===== src/rtl/fifo_uart_tx_pkg.sv =====
// Shared types and constants for the FIFO-to-UART drain block.
// Optional build macro: UART_PARITY_EN selects 8E1 framing instead of 8N1.
package fifo_uart_tx_pkg;

   // Word-level sequencing; the bit-level frame lives in uart_tx_byte.
   typedef enum logic [2:0] {
      StIdle,
      StCheck,
      StRdReq,
      StRdWait,
      StLoad,
      StSend,
      StNext,
      StDone
   } drain_state_e;

`ifdef UART_PARITY_EN
   typedef enum logic [2:0] {
      BitIdle,
      BitStart,
      BitData,
      BitParity,
      BitStop
   } bit_state_e;
   localparam int unsigned FRAME_BITS = 11;
`else
   typedef enum logic [2:0] {
      BitIdle,
      BitStart,
      BitData,
      BitStop
   } bit_state_e;
   localparam int unsigned FRAME_BITS = 10;
`endif

   localparam int unsigned DEFAULT_DATA_W = 16;
   localparam logic        UART_IDLE      = 1'b1;

   // Number of bytes carried by one FIFO word.
   function automatic int unsigned bytes_per_word(input int unsigned data_w);
      return data_w / 8;
   endfunction

endpackage


===== src/rtl/fifo_uart_tx_byte.sv =====
// Single-byte UART transmitter: start bit, 8 data bits LSB first, optional even
// parity (UART_PARITY_EN), stop bit. tx is registered so the line never glitches.
module uart_tx_byte
   import fifo_uart_tx_pkg::*;
#(
   parameter int unsigned CLKS_PER_BIT = 868
) (
   input  logic       clk,
   input  logic       rst,
   input  logic       start,
   input  logic [7:0] byte_in,
   output logic       tx,
   output logic       busy,
   output logic       done
);

   localparam int unsigned BAUD_W = $clog2(CLKS_PER_BIT);
   localparam int unsigned BIT_W  = 4;
   localparam logic [BIT_W-1:0] LAST_DATA_BIT = BIT_W'(8);

   bit_state_e        state_q, state_d;
   logic [BAUD_W-1:0] baud_q, baud_d;
   // Position inside the frame: 0 = start, 1..8 = data, then parity/stop.
   logic [BIT_W-1:0]  bit_q, bit_d;
   logic [7:0]        data_q, data_d;
   logic              tx_q, tx_d;
   logic              baud_end;

   assign baud_end = (baud_q == BAUD_W'(CLKS_PER_BIT - 1));

   // State, counters and the registered serial line.
   always_ff @(posedge clk or posedge rst) begin
      if (rst) begin
         state_q <= BitIdle;
         baud_q  <= '0;
         bit_q   <= '0;
         data_q  <= '0;
         tx_q    <= UART_IDLE;
      end else begin
         state_q <= state_d;
         baud_q  <= baud_d;
         bit_q   <= bit_d;
         data_q  <= data_d;
         tx_q    <= tx_d;
      end
   end

   // Next state: baud counter restarts at every bit boundary.
   always_comb begin
      state_d = state_q;
      baud_d  = baud_q;
      bit_d   = bit_q;
      data_d  = data_q;
      if (state_q == BitIdle) begin
         if (start) begin
            state_d = BitStart;
            data_d  = byte_in;
            baud_d  = '0;
            bit_d   = '0;
         end
      end else if (baud_end) begin
         baud_d = '0;
         bit_d  = bit_q + BIT_W'(1);
         unique case (state_q)
            BitStart: state_d = BitData;
            BitData: begin
               if (bit_q == LAST_DATA_BIT) begin
`ifdef UART_PARITY_EN
                  state_d = BitParity;
`else
                  state_d = BitStop;
`endif
               end
            end
`ifdef UART_PARITY_EN
            BitParity: state_d = BitStop;
`endif
            BitStop:  state_d = BitIdle;
            default:  state_d = BitIdle;
         endcase
      end else begin
         baud_d = baud_q + BAUD_W'(1);
      end
   end

   // Line level for the upcoming cycle, derived from the next state.
   always_comb begin
      tx_d = UART_IDLE;
      unique case (state_d)
         BitStart:  tx_d = 1'b0;
         BitData:   tx_d = data_d[bit_d[2:0] - 3'd1];
`ifdef UART_PARITY_EN
         BitParity: tx_d = ^data_d;
`endif
         default:   tx_d = UART_IDLE;
      endcase
   end

   assign tx   = tx_q;
   assign busy = (state_q != BitIdle);
   // Last cycle of the stop bit.
   assign done = baud_end && (bit_q == BIT_W'(FRAME_BITS - 1));

endmodule


===== src/rtl/fifo_uart_tx.sv =====
// Drains the sample FIFO over UART: one rd pulse per word, then the word's
// bytes MSB byte first. Drain starts on a rising edge of send_i and ends when
// the FIFO reports empty. Optional build macro: UART_PARITY_EN (8E1 frames).
module fifo_uart_tx
   import fifo_uart_tx_pkg::*;
#(
   parameter int unsigned CLKS_PER_BIT = 868,
   parameter int unsigned DATA_W       = DEFAULT_DATA_W
) (
   input  logic              clk,
   input  logic              rst,
   input  logic              send_i,
   input  logic              empty_i,
   input  logic [DATA_W-1:0] dato_i,
   output logic              rd_o,
   output logic              tx_o,
   output logic              busy_o,
   output logic              done_o
);

   localparam int unsigned BYTES_PER_WORD = bytes_per_word(DATA_W);
   localparam int unsigned IDX_W = (BYTES_PER_WORD > 1) ? $clog2(BYTES_PER_WORD) : 1;

   drain_state_e      state_q, state_d;
   logic              send_q;
   logic              send_edge;
   // Bytes of the current word not yet handed to the byte transmitter.
   logic [DATA_W-1:0] word_q, word_d;
   logic [IDX_W-1:0]  idx_q, idx_d;
   logic              rd_q, rd_d;
   logic              busy_q, busy_d;
   logic              done_q, done_d;
   logic              byte_start;
   logic [7:0]        byte_in;
   logic              byte_busy;
   logic              byte_done;

   assign send_edge = send_i & ~send_q & ~busy_q;

   // FSM state and registered handshake outputs.
   always_ff @(posedge clk or posedge rst) begin
      if (rst) begin
         state_q <= StIdle;
         rd_q    <= 1'b0;
         busy_q  <= 1'b0;
         done_q  <= 1'b0;
      end else begin
         state_q <= state_d;
         rd_q    <= rd_d;
         busy_q  <= busy_d;
         done_q  <= done_d;
      end
   end

   // Button history and word shift register; send_q resets high so a held
   // button does not start a drain when reset is released.
   always_ff @(posedge clk or posedge rst) begin
      if (rst) begin
         send_q <= 1'b1;
         word_q <= '0;
         idx_q  <= '0;
      end else begin
         send_q <= send_i;
         word_q <= word_d;
         idx_q  <= idx_d;
      end
   end

   // Next-state logic; empty_i matters only in StCheck.
   always_comb begin
      state_d = state_q;
      unique case (state_q)
         StIdle:   if (send_edge) state_d = StCheck;
         StCheck:  state_d = empty_i ? StDone : StRdReq;
         StRdReq:  state_d = StRdWait;
         StRdWait: state_d = StLoad;
         StLoad:   state_d = StSend;
         // !byte_busy only guards against a lost done; normally byte_done ends it.
         StSend:   if (byte_done || !byte_busy) state_d = StNext;
         StNext:   state_d = (idx_q != '0) ? StSend : StCheck;
         StDone:   state_d = StIdle;
         default:  state_d = StIdle;
      endcase
   end

   // Outputs and byte sequencing; LOAD sends dato_i's top byte directly.
   always_comb begin
      word_d     = word_q;
      idx_d      = idx_q;
      byte_start = 1'b0;
      byte_in    = word_q[DATA_W-1 -: 8];
      rd_d       = (state_d == StRdReq);
      busy_d     = (state_d != StIdle) && (state_d != StDone);
      done_d     = (state_d == StDone);
      unique case (state_q)
         StLoad: begin
            word_d     = dato_i << 8;
            idx_d      = IDX_W'(BYTES_PER_WORD - 1);
            byte_start = 1'b1;
            byte_in    = dato_i[DATA_W-1 -: 8];
         end
         StNext: begin
            if (idx_q != '0) begin
               word_d     = word_q << 8;
               idx_d      = idx_q - IDX_W'(1);
               byte_start = 1'b1;
            end
         end
         default: ;
      endcase
   end

   uart_tx_byte #(
      .CLKS_PER_BIT(CLKS_PER_BIT)
   ) u_byte (
      .clk    (clk),
      .rst    (rst),
      .start  (byte_start),
      .byte_in(byte_in),
      .tx     (tx_o),
      .busy   (byte_busy),
      .done   (byte_done)
   );

   assign rd_o   = rd_q;
   assign busy_o = busy_q;
   assign done_o = done_q;

endmodule


===== config.mk =====
export PLATFORM = asap7
export DESIGN_NAME = fifo_uart_tx
export DESIGN_NICKNAME = d
export VERILOG_FILES = /design/src/rtl/fifo_uart_tx_pkg.sv /design/src/rtl/fifo_uart_tx_byte.sv /design/src/rtl/fifo_uart_tx.sv
export SDC_FILE = /design/constraint.sdc
export NUM_CORES = 1
export LEC_CHECK = 0
export BUFFER_PORTS_ARGS = -buffer_cell BUFx2_ASAP7_75t_R
export CAP_MARGIN = 40
export CORE_MARGIN = 2.5
export CORE_UTILIZATION = 40
export CORNER = BC
export CTS_CLUSTER_SIZE = 16
export DETAILED_ROUTE_END_ITERATION = 7
export PLACE_DENSITY = 0.61
export RECOVER_POWER = 100
export SLEW_MARGIN = 20
export SYNTH_ARGS = -nofsm -noshare
export SYNTH_HDL_FRONTEND = slang
export SYNTH_SLANG_ARGS = --single-unit

===== constraint.sdc =====
# times in ps, capacitances in fF
create_clock -name clk -period 383 [get_ports clk]
set_input_delay 57.45 -clock clk [delete_from_list [all_inputs] [get_ports clk]]
set_output_delay 57.45 -clock clk [all_outputs]
set_load 0.5 [all_outputs]

==> impl_metrics.csv, run 1 <==
group,metric,value,unit
clocking,root_buffer,"BUFx2",
power,p_int,447,uW
drt,ant_nets,0,
placement,gp_congestion,0.561,
yosys,ys_seq_area_share,45.0,%
hold_path,hold_depth,1,
grt,grtUsagem3,7.60,%
sta,hold_viol_final,0,
placement,port_buffers,23,
worst_setup_path,required,410,ps
hold_path,hold_path.class,"in2reg",
sta,period_share,74.3,%
sta,finalCriticalPeriod,285,ps
drt,drc,0,
grt,grt-ovfl-total,0,
worst_setup_path,cpLargestDelayFamily,"compound AO/OA/AOI/OAI gates",
run_status,status,"finished, final reports clean",
power,p_total,709,uW
clocking,cts_buffers,5,
sta,slew_headroom,53.3,%
sta,rsz0062_at_grt,"false",
drt,routed_wl,641,um
power,pwr-share-seq,41.8,%
cells_and_area,layout.nets,332,
cells_and_area,area_delta_synth_final,14.4,%
grt,busiest_layer,"M2",
floorplan,die_w,14.4,um
worst_setup_path,r2r_slack,98,ps
cells_and_area,stdcell_area,40.4,sq um
worst_setup_path,rr_worst_depth,8,
cells_and_area,fillers,464,
cells_and_area,final_cells,381,
sta,slew_viol_final,0,
power,power.density,17500,nW/um^2
worst_setup_path,critical_path_class,"reg2reg",
drt,dr.pass1.iters,2,
drt,drtIter0Drc,47,
sta,setup_viol,0,
floorplan,initial_utilization,41.2,%
clocking,cts_resized,0,
worst_setup_path,cp_data_arrival_time,312,ps
clocking,clk-insertion-delay-late,40,ps
drt,vias,2395,
worst_setup_path,worst_path_most_repeated_cell,"NAND2x1",
power,p_sw_share,36.9,%
hold_path,whs_endpoint,"send_q",
job,maxCapViolCount,0,
drt,vias_per_cell,6.29,
yosys,async_flop_share,100,%
clocking,cts_setup_buffers,0,
clocking,clockBufferDepth,2,
worst_setup_path,r2r-start,"state_q[1]",
sta,max_freq,3510,MHz
yosys,synth_cells,250,
grt,use_m2,7.99,%
clocking,cts_hold_buf,0,
grt,grt_pass1_wl,1.07,mm
drt,wl_per_cell,1.68,um
worst_setup_path,crit_buf_inv,1,
placement,dp.cells,373,
sta,worst_pin_slew,150,ps
clocking,cts.clk_slew.worst_paths,29,ps
worst_setup_path,crit_slowest_cell,"DFFASRHQNx1",
worst_setup_path,cp-start-kind,"register",
floorplan,num_rows,34,
yosys,synth_area,35.3,sq um
yosys,synth.distinct_cells,43,
floorplan,ios,24,
yosys,ys_warn_count,1,
power,power_frac_comb,43.5,%
cells_and_area,antenna_cells,0,
clocking,cts_tree,"done",
floorplan,die_h,14.4,um
placement,placed_area,39.7,sq um
hold_path,min-delay-start,"send_i",
yosys,synth_area_per_cell,0.141,sq um
cells_and_area,drive_gt1_share,30.4,%
power,clock_power_share,14.7,%
worst_setup_path,path_cells,"OA211x2, NAND2x1, AO21x1, NAND2x1, INVx1, AO31x2, AO221x1, AO211x2",
grt,m4_usage,1.48,%
grt,grt_pass1_vias,2273,
sta,clock_skew,4.28,ps
yosys,ys_ff_latch,42,
worst_setup_path,max_stage_delay,79,ps
worst_setup_path,cp-end-kind,"register",
grt,grt_max_degree,43,
sta,fin_setup_tns,0,ps
floorplan,die_area,207,sq um
worst_setup_path,rr_endpoint,"u_byte.tx",
clocking,clkSinkCount,42,
worst_setup_path,crit_fanout,16,
grt,grt_usage,3.81,%
clocking,htree_levels,2,
power,power.switching,262,uW
yosys,synth_flop_cell,"DFFASRHQNx1",
power,p_leak,0.0193,uW
floorplan,coreArea,85.8,sq um
power,peakVddDrop,2.86,mV
placement,dpl.hpwl,480,um
==> how the worst max path moves through the flow <==
stage / end / cells after the start / start / slack (ps)
6_report: u_byte.tx / 8 / state_q[1] / 98
5_1_grt: u_byte.tx / 8 / state_q[1] / 88
4_1_cts: u_byte.tx / 7 / u_byte.baud_q[1] / 110
3_5_place_dp: u_byte.tx / 7 / u_byte.baud_q[1] / 116
3_3_place_gp: u_byte.tx / 7 / state_q[1] / 117
2_1_floorplan: u_byte.tx / 8 / u_byte.baud_q[1] / 124
==> cell type report <==
cell class | count | area, sq um | share of cell area (%)
tie | 42 | 1.84 | 4.55
timing repair buffer | 24 | 1.75 | 4.33
clock inverter | 1 | 0.0875 | 0.216
clock buffer | 7 | 0.773 | 1.91
tap | 68 | 1.98 | 4.91
sequential | 42 | 15.9 | 39.4
inverter | 39 | 1.72 | 4.26
multi-input combinational | 158 | 16.3 | 40.4
==> Yosys cell counts (2+ instances only) <==
cell          n  area [sq um]
NOR2x1       14          1.22
AND4x2        2         0.233
OR2x2         6         0.525
AOI22x1       2         0.292
XNOR2x2       2         0.321
OR3x2         3         0.306
AND3x1        6         0.525
OAI21x1       6         0.700
AND2x2       10         0.875
AO31x2        2         0.467
AND5x1        2         0.233
OA21x2       18          1.84
NAND2x1      13          1.14
AOI21x1       4         0.467
OR5x1         4         0.467
DFFASRHQNx1  42          15.9
AO21x1       27          2.36
INVx1        38          1.66
BUFx2         5         0.365
AO211x2       2         0.467
OA211x2      10          1.17
OR3x1         9         0.787
AND4x1        3         0.306
==> flip-flops by register name, indices dropped and copies added, names as in the netlist <==
register / flops
u_byte.data_q: 8
u_byte.baud_q: 10
done_o: 1
busy_o: 1
u_byte.bit_q: 4
send_q: 1
state_q: 3
u_byte.tx: 1
word_q: 8
idx_q: 1
u_byte.state_q: 3
rd_o: 1
==> placed cells by master, fill, tap and decap left out, types with 2 or more instances in the layout <==
cell type    instances
TIEHIx1             42
NAND2x1             14
AND5x1               2
AND4x1               3
OA211x2             10
INVx1               38
OAI21x1              6
DFFASRHQNx1         42
AO21x1              27
AND4x2               2
OR3x2                2
XNOR2x2              2
OA21x2              18
OR3x1               10
AND2x2              11
NOR2x1              14
AOI21x1              4
OR5x1                4
AO211x2              2
AND3x1               6
AOI22x1              2
OR2x2                6
BUFx2               29
AO31x2               2
==> routing by layer <==
| metal | vias to the layer above | wire (um) |
|---|---|---|
| M7 | - | 0 |
| M6 | 0 | 0 |
| M5 | 0 | 31 |
| M4 | 27 | 56 |
| M3 | 113 | 321 |
| M2 | 1320 | 231 |
| M1 | 935 | - |
==> kinds of logic (layout without fill, tap and decap cells) <==
logic type                count (synthesis)  after routing  synth area share, %
DFF                                      42             42                 45.0
AOI/OAI and AO/OA                        78             78                 24.8
buffers and inverters                    49             71                 8.13
other                                     1             42                0.124
xor gates and xnor gates                  2              2                0.908
and+or+nand+nor                          78             78                 21.0
==> metrics by stage <==
step	hold slack (ps)	util [%]	setup slack [ps]
after floorplan	35.9	-	124
after global placement	37.9	46.3	117
after detailed placement	38.2	46.3	116
after CTS	12.5	47.3	110
after global routing	10.2	47.1	88.4
final	14.1	47.1	98.5
==> power by group through the flow <==
stage	Clock [uW]	Sequential, uW	Combinational [uW]
CTS	107	296	311
global route	111	302	324
finish	104	296	308
global placement	0	301	310
floorplan	0	290	293
detailed placement	0	302	310
==> worst register-to-register path, stage by stage (launching register included) <==
cell and delay, ps:
DFFASRHQNx1 79, OA211x2 41, NAND2x1 48, AO21x1 23
NAND2x1 9, INVx1 12, AO31x2 17, AO221x1 22
AO211x2 21
Note: power is estimated with default switching activity, not from simulation.
==> run 2: changes to the inputs <==
--- a/config.mk
+++ b/config.mk
@@ -12,7 +12,7 @@
 export CORNER = BC
 export CTS_CLUSTER_SIZE = 16
 export DETAILED_ROUTE_END_ITERATION = 7
-export PLACE_DENSITY = 0.61
+export PLACE_DENSITY = 0.63
 export RECOVER_POWER = 100
 export SLEW_MARGIN = 20
 export SYNTH_ARGS = -nofsm -noshare
==> constraint.sdc (replaced) <==
# times in ps, capacitances in fF
create_clock -name clk -period 230 [get_ports clk]
set_input_delay 34.5 -clock clk [delete_from_list [all_inputs] [get_ports clk]]
set_output_delay 34.5 -clock clk [all_outputs]
set_load 0.5 [all_outputs]
==> run 2 against run 1 <==
- fmax rose by 16%
- combinational power rose by 120%
- global-route usage rose by 0.31 points
- clock skew fell by 0.17 ps
- die area did not move
- sequential share of layout area fell by 3.1 points
- the run now ends with setup timing unresolved
- sequential cell count did not move
- via count rose by 6.3%
- first-iteration DRC count rose by 74%
- power rose by 79%
- critical path depth fell by 1
- largest cell class unchanged
- clock power rose by 43%
==> impl_metrics.csv, run 2 (synthesis results as in run 1) <==
group,metric,value,unit
cells_and_area,final_cells,422,
clocking,htree_levels,2,
hold_path,whs_endpoint,"word_q[13]",
cells_and_area,layout_common_cells,"DFFASRHQNx1 (42), TIEHIx1 (42), BUFx2 (40)",
floorplan,die_area,207,sq um
placement,gp_congestion,0.544,
sta,max_freq,4080,MHz
clocking,root_buffer,"BUFx2",
floorplan,die_w,14.4,um
floorplan,die_h,14.4,um
drt,vias_per_cell,6.04,
placement,port_buffers,23,
drt,vias,2547,
placement,dp.cells,409,
run_status,violations,"setup timing",
placement,dpl.hpwl,543,um
power,power.density,28800,nW/um^2
grt,grt_pass1_vias,2383,
sta,slew_viol_final,0,
sta,slew_headroom,67.3,%
cells_and_area,largest_reg_flops,10,
sta,hold_viol_final,0,
cells_and_area,area_delta_synth_final,24.1,%
clocking,cts_tree,"done",
worst_setup_path,rr_worst_depth,7,
cells_and_area,top_regs,"u_byte.baud_q x10, u_byte.data_q x8, word_q x8",
sta,setup_viol,3,
clocking,cts_resized,0,
sta,worst_pin_slew,105,ps
sta,fin_ws,-15.1,ps
job,maxCapViolCount,0,
floorplan,num_rows,34,
cells_and_area,layout.nets,373,
clocking,clk-insertion-delay-late,41,ps
sta,rsz0062_at_grt,"true",
drt,wl_per_cell,1.63,um
drt,drc,0,
drt,ant_nets,0,
clocking,clkSinkCount,42,
power,peakVddDrop,5.68,mV
grt,grt_usage,4.12,%
hold_path,hold_depth,2,
hold_path,min-delay-start,"dato_i[5]",
sta,hold_slack,3.73,ps
clocking,clockBufferDepth,2,
cells_and_area,fillers,487,
drt,dr.pass1.iters,4,
power,p_leak,0.0234,uW
sta,fin_setup_tns,-34.1,ps
hold_path,hold_path.class,"in2reg",
worst_setup_path,cp-start-kind,"register",
cells_and_area,regMostFlops,"u_byte.baud_q",
drt,routed_wl,686,um
floorplan,initial_utilization,41.2,%
grt,grt_max_degree,22,
grt,grt_pass1_wl,1.15,mm
floorplan,coreArea,85.8,sq um
worst_setup_path,rr_endpoint,"u_byte.tx",
drt,drtIter0Drc,82,
worst_setup_path,r2r-start,"u_byte.baud_q[0]",
worst_setup_path,required,258,ps
power,p_total,1270,uW
grt,grt-ovfl-total,0,
sta,finalCriticalPeriod,245,ps
cells_and_area,drive_gt1_share,38.7,%
worst_setup_path,cp_data_arrival_time,273,ps
run_status,status,"complete, but fails checks",
clocking,cts.clk_slew.worst_paths,30,ps
cells_and_area,antenna_cells,0,
worst_setup_path,cp-end-kind,"register",
worst_setup_path,critical_path_class,"reg2reg",
clocking,cts_buffers,5,
sta,period_share,107,%
floorplan,ios,24,
worst_setup_path,crit_fanout,3,
worst_setup_path,r2r_slack,-15,ps
cells_and_area,final_util,51.2,%
sta,clock_skew,4.11,ps
[run 2: cell type report]
class	count	area, sq um	share of cell area (%)
Clock buffer	6	0.539	1.23
Clock inverter	2	0.146	0.332
Inverter	39	1.71	3.89
Multi-Input combinational cell	158	16.5	37.6
Sequential cell	42	15.9	36.3
Tap cell	68	1.98	4.52
Tie cell	42	1.84	4.19
Timing Repair Buffer	65	5.23	11.9
[run 2: worst max-delay path by stage]
stage | startpoint | to | slack, ps
2_1_floorplan | state_q[2] | u_byte.tx | -19
3_3_place_gp | u_byte.baud_q[0] | u_byte.tx | -7
3_5_place_dp | u_byte.baud_q[0] | u_byte.tx | -9
4_1_cts | u_byte.baud_q[0] | u_byte.tx | -15
5_1_grt | u_byte.baud_q[0] | u_byte.tx | -22
6_report | u_byte.baud_q[0] | u_byte.tx | -15
[run 2: power by group]
part	internal (uW)	leakage, uW	switching, uW
Combinational	350	0.0181	317
Sequential	396	0.00478	52.5
Clock	54.2	0.000468	95.1
Total	801	0.0234	464
[run 2: stage by stage]
stage / instance area (sq um) / worst slack (ps)
after global routing: 43.9 / -22.2
after CTS: 43.9 / -15.4
after global placement: 43.1 / -7.11
after detailed placement: 43.1 / -9.38
after floorplan: 37.2 / -19.1
final: 43.9 / -15.1
[run 2: routing by layer]
layer / vias to the layer above / track usage (%) / wire length, um
M5: 0 / 1.05 / 16
M6: 0 / 0 / 0
M7: - / 0 / 0
M1: 1017 / - / -
M2: 1401 / 8.85 / 264
M3: 113 / 8.10 / 333
M4: 16 / 2.01 / 71
[run 2: timing repair]
action,4_1_cts,5_1_grt
endpoints found under the setup margin,2,4
hold endpoints to repair,1,1
gates cloned,0,0
setup buffers,1,2
hold buffers,1,1
[run 2: worst max-delay path, cell delays in order (launching register included)]
cell and delay, ps:
DFFASRHQNx1 46, OR2x2 20, OR5x1 31, OR5x1 37
OR5x1 32, OA211x2 28, XNOR2x2 22, AO211x2 15
==> run 3: changes to the inputs <==
--- a/config.mk
+++ b/config.mk
@@ -12,7 +12,7 @@
 export CORNER = BC
 export CTS_CLUSTER_SIZE = 16
 export DETAILED_ROUTE_END_ITERATION = 7
-export PLACE_DENSITY = 0.63
+export PLACE_DENSITY = 0.61
 export RECOVER_POWER = 100
 export SLEW_MARGIN = 20
 export SYNTH_ARGS = -nofsm -noshare
==> constraint.sdc (replaced) <==
# times in ps, capacitances in fF
create_clock -name clk -period 240 [get_ports clk]
set_input_delay 36 -clock clk [delete_from_list [all_inputs] [get_ports clk]]
set_output_delay 36 -clock clk [all_outputs]
set_load 0.5 [all_outputs]
==> run 3 against run 2 <==
- the flow still finishes with violations (setup timing)
- setup slack better by 10 ps
- die area did not move
- sequential cell count unchanged
- first-iteration DRC count shrank 15%
- combinational power is 7.9% lower
- critical path type unchanged
- critical endpoint unchanged
==> impl_metrics.csv, run 3 (synthesis results as in run 1) <==
group,metric,value,unit
worst_setup_path,startpoint,"u_byte.baud_q[0]",
worst_setup_path,path_cells,"OR2x2, OR5x1, OR5x1, OR5x1, OA211x2, XNOR2x2, AO211x2",
placement,gp_congestion,0.575,
drt,dr_wl_m4,62,um
cells_and_area,drive_gt1_share,36.7,%
worst_setup_path,worst_path_most_repeated_cell,"OR5x1",
run_status,violations,"setup timing",
cells_and_area,largest_reg_flops,10,
power,power_frac_comb,52.3,%
grt,grt_pass1_vias,2324,
sta,rsz0062_at_grt,"true",
grt,grt_pass1_wl,1.10,mm
sta,hold_viol_final,0,
worst_setup_path,crit_fanout,3,
sta,max_freq,4090,MHz
grt,grt_usage,3.97,%
hold_path,hold_path.class,"in2async",
cells_and_area,area_delta_synth_final,21.3,%
sta,slew_headroom,72.7,%
sta,fin_ws,-4.75,ps
sta,finalCriticalPeriod,245,ps
sta,hold_slack,2.60,ps
worst_setup_path,cp-start-kind,"register",
run_status,status,"complete, but fails checks",
worst_setup_path,rr_worst_depth,7,
grt,grt_max_degree,27,
cells_and_area,antenna_cells,0,
placement,placed_area,42.1,sq um
drt,vias_per_cell,6.16,
placement,dp.cells,399,
worst_setup_path,cp_data_arrival_time,272,ps
sta,setup_viol,1,
worst_setup_path,r2r-start,"u_byte.baud_q[0]",
power,peakVddDrop,5.68,mV
worst_setup_path,critical_path_class,"reg2reg",
cells_and_area,fillers,496,
drt,drt-m2-wl,262,um
sta,worst_pin_slew,87.3,ps
cells_and_area,regMostFlops,"u_byte.baud_q",
clocking,htree_levels,2,
placement,port_buffers,23,
drt,wl_per_cell,1.66,um
sta,period_share,102,%
drt,drtIter0Drc,70,
power,clock_power_share,11.0,%
worst_setup_path,required,268,ps
cells_and_area,stdcell_area,42.9,sq um
placement,dp_worst_setup_slack,0.819,ps
worst_setup_path,r2r_slack,-5,ps
sta,clock_skew,4.57,ps
drt,drc,0,
floorplan,coreArea,85.8,sq um
worst_setup_path,crit_cells,7,
floorplan,die_h,14.4,um
floorplan,die_w,14.4,um
drt,dr.pass1.iters,4,
drt,routed_wl,677,um
floorplan,num_rows,34,
worst_setup_path,crit_buf_inv,0,
clocking,cts_tree,"done",
power,power.density,27400,nW/um^2
floorplan,initial_utilization,41.2,%
power,p_int,731,uW
clocking,clockBufferDepth,2,
worst_setup_path,cpLargestDelayFamily,"simple AND/OR/NAND/NOR gates",
drt,vias,2521,
power,power.switching,442,uW
floorplan,die_area,207,sq um
cells_and_area,final_cells,409,
power,p_sw_share,37.7,%
clocking,root_buffer,"BUFx2",
clocking,clkSinkCount,42,
grt,grt-ovfl-total,0,
power,pwr-share-seq,36.7,%
drt,dr_wl_m3,326,um
clocking,cts.clk_slew.worst_paths,30,ps
sta,fin_setup_tns,-4.75,ps
placement,dpl.hpwl,541,um
clocking,cts_buffers,5,
cells_and_area,top_regs,"u_byte.baud_q x10, u_byte.data_q x8, word_q x8",
floorplan,ios,24,
cells_and_area,layout.nets,360,
cells_and_area,layout_common_cells,"DFFASRHQNx1 (42), TIEHIx1 (42), INVx1 (38)",
worst_setup_path,cp-end-kind,"register",
sta,slew_viol_final,0,
job,maxCapViolCount,0,
power,p_leak,0.0221,uW
clocking,clk-insertion-delay-late,41,ps
worst_setup_path,crit_slowest_cell,"DFFASRHQNx1",
worst_setup_path,max_stage_delay,46,ps
drt,ant_nets,0,
[run 3: changes by cell type in the layout (fill, tap and decap cells not counted), sizes merged]
| cell | before | now |
|---|---|---|
| BUF | 71 | 58 |
[run 3: cell type report]
type | instances | area (sq um) | area share [%]
Clock inverter | 2 | 0.160 | 0.374
Inverter | 39 | 1.72 | 4.01
Tie cell | 42 | 1.84 | 4.29
Tap cell | 68 | 1.98 | 4.63
Multi-Input combinational cell | 158 | 16.6 | 38.8
Timing Repair Buffer | 52 | 4.17 | 9.73
Clock buffer | 6 | 0.437 | 1.02
Sequential cell | 42 | 15.9 | 37.1
[run 3: final timing paths]
check	to
max	u_byte.tx
min	u_byte.baud_q[4]
max reg2reg	u_byte.tx
min reg2reg	u_byte.data_q[7]
max in group asynchronous	u_byte.data_q[1]
min in group clk	send_q
[run 3: metrics by stage]
step / util [%] / power, uW
after floorplan: - / 932
after global placement: 49.1 / 1050
after detailed placement: 49.1 / 1060
after CTS: 49.9 / 1180
after global routing: 50.0 / 1220
final: 50.0 / 1170
[run 3: metal layers]
metal / vias to the layer above / global-route usage (%) / share of wire (%)
M1: 991 / - / -
M2: 1393 / 8.57 / 39
M3: 110 / 7.53 / 48
M4: 27 / 1.95 / 9.2
M5: 0 / 1.34 / 3.8
M6: 0 / 0 / 0
M7: - / 0 / 0
[run 3: power groups by stage]
stage,registers (uW),logic (uW),clock network (uW)
4_1_cts,432,619,132
3_5_place_dp,440,618,0
2_1_floorplan,463,469,0
3_3_place_gp,440,613,0
5_1_grt,437,646,138
6_report,431,614,129
[run 3: timing repair]
item / 4_1_cts / 5_1_grt
setup endpoints to repair: 1 / 1
hold endpoints to repair: 1 / 0
resized for setup: 0 / 1
hold buffers: 1 / 0
setup buffers: 0 / 1
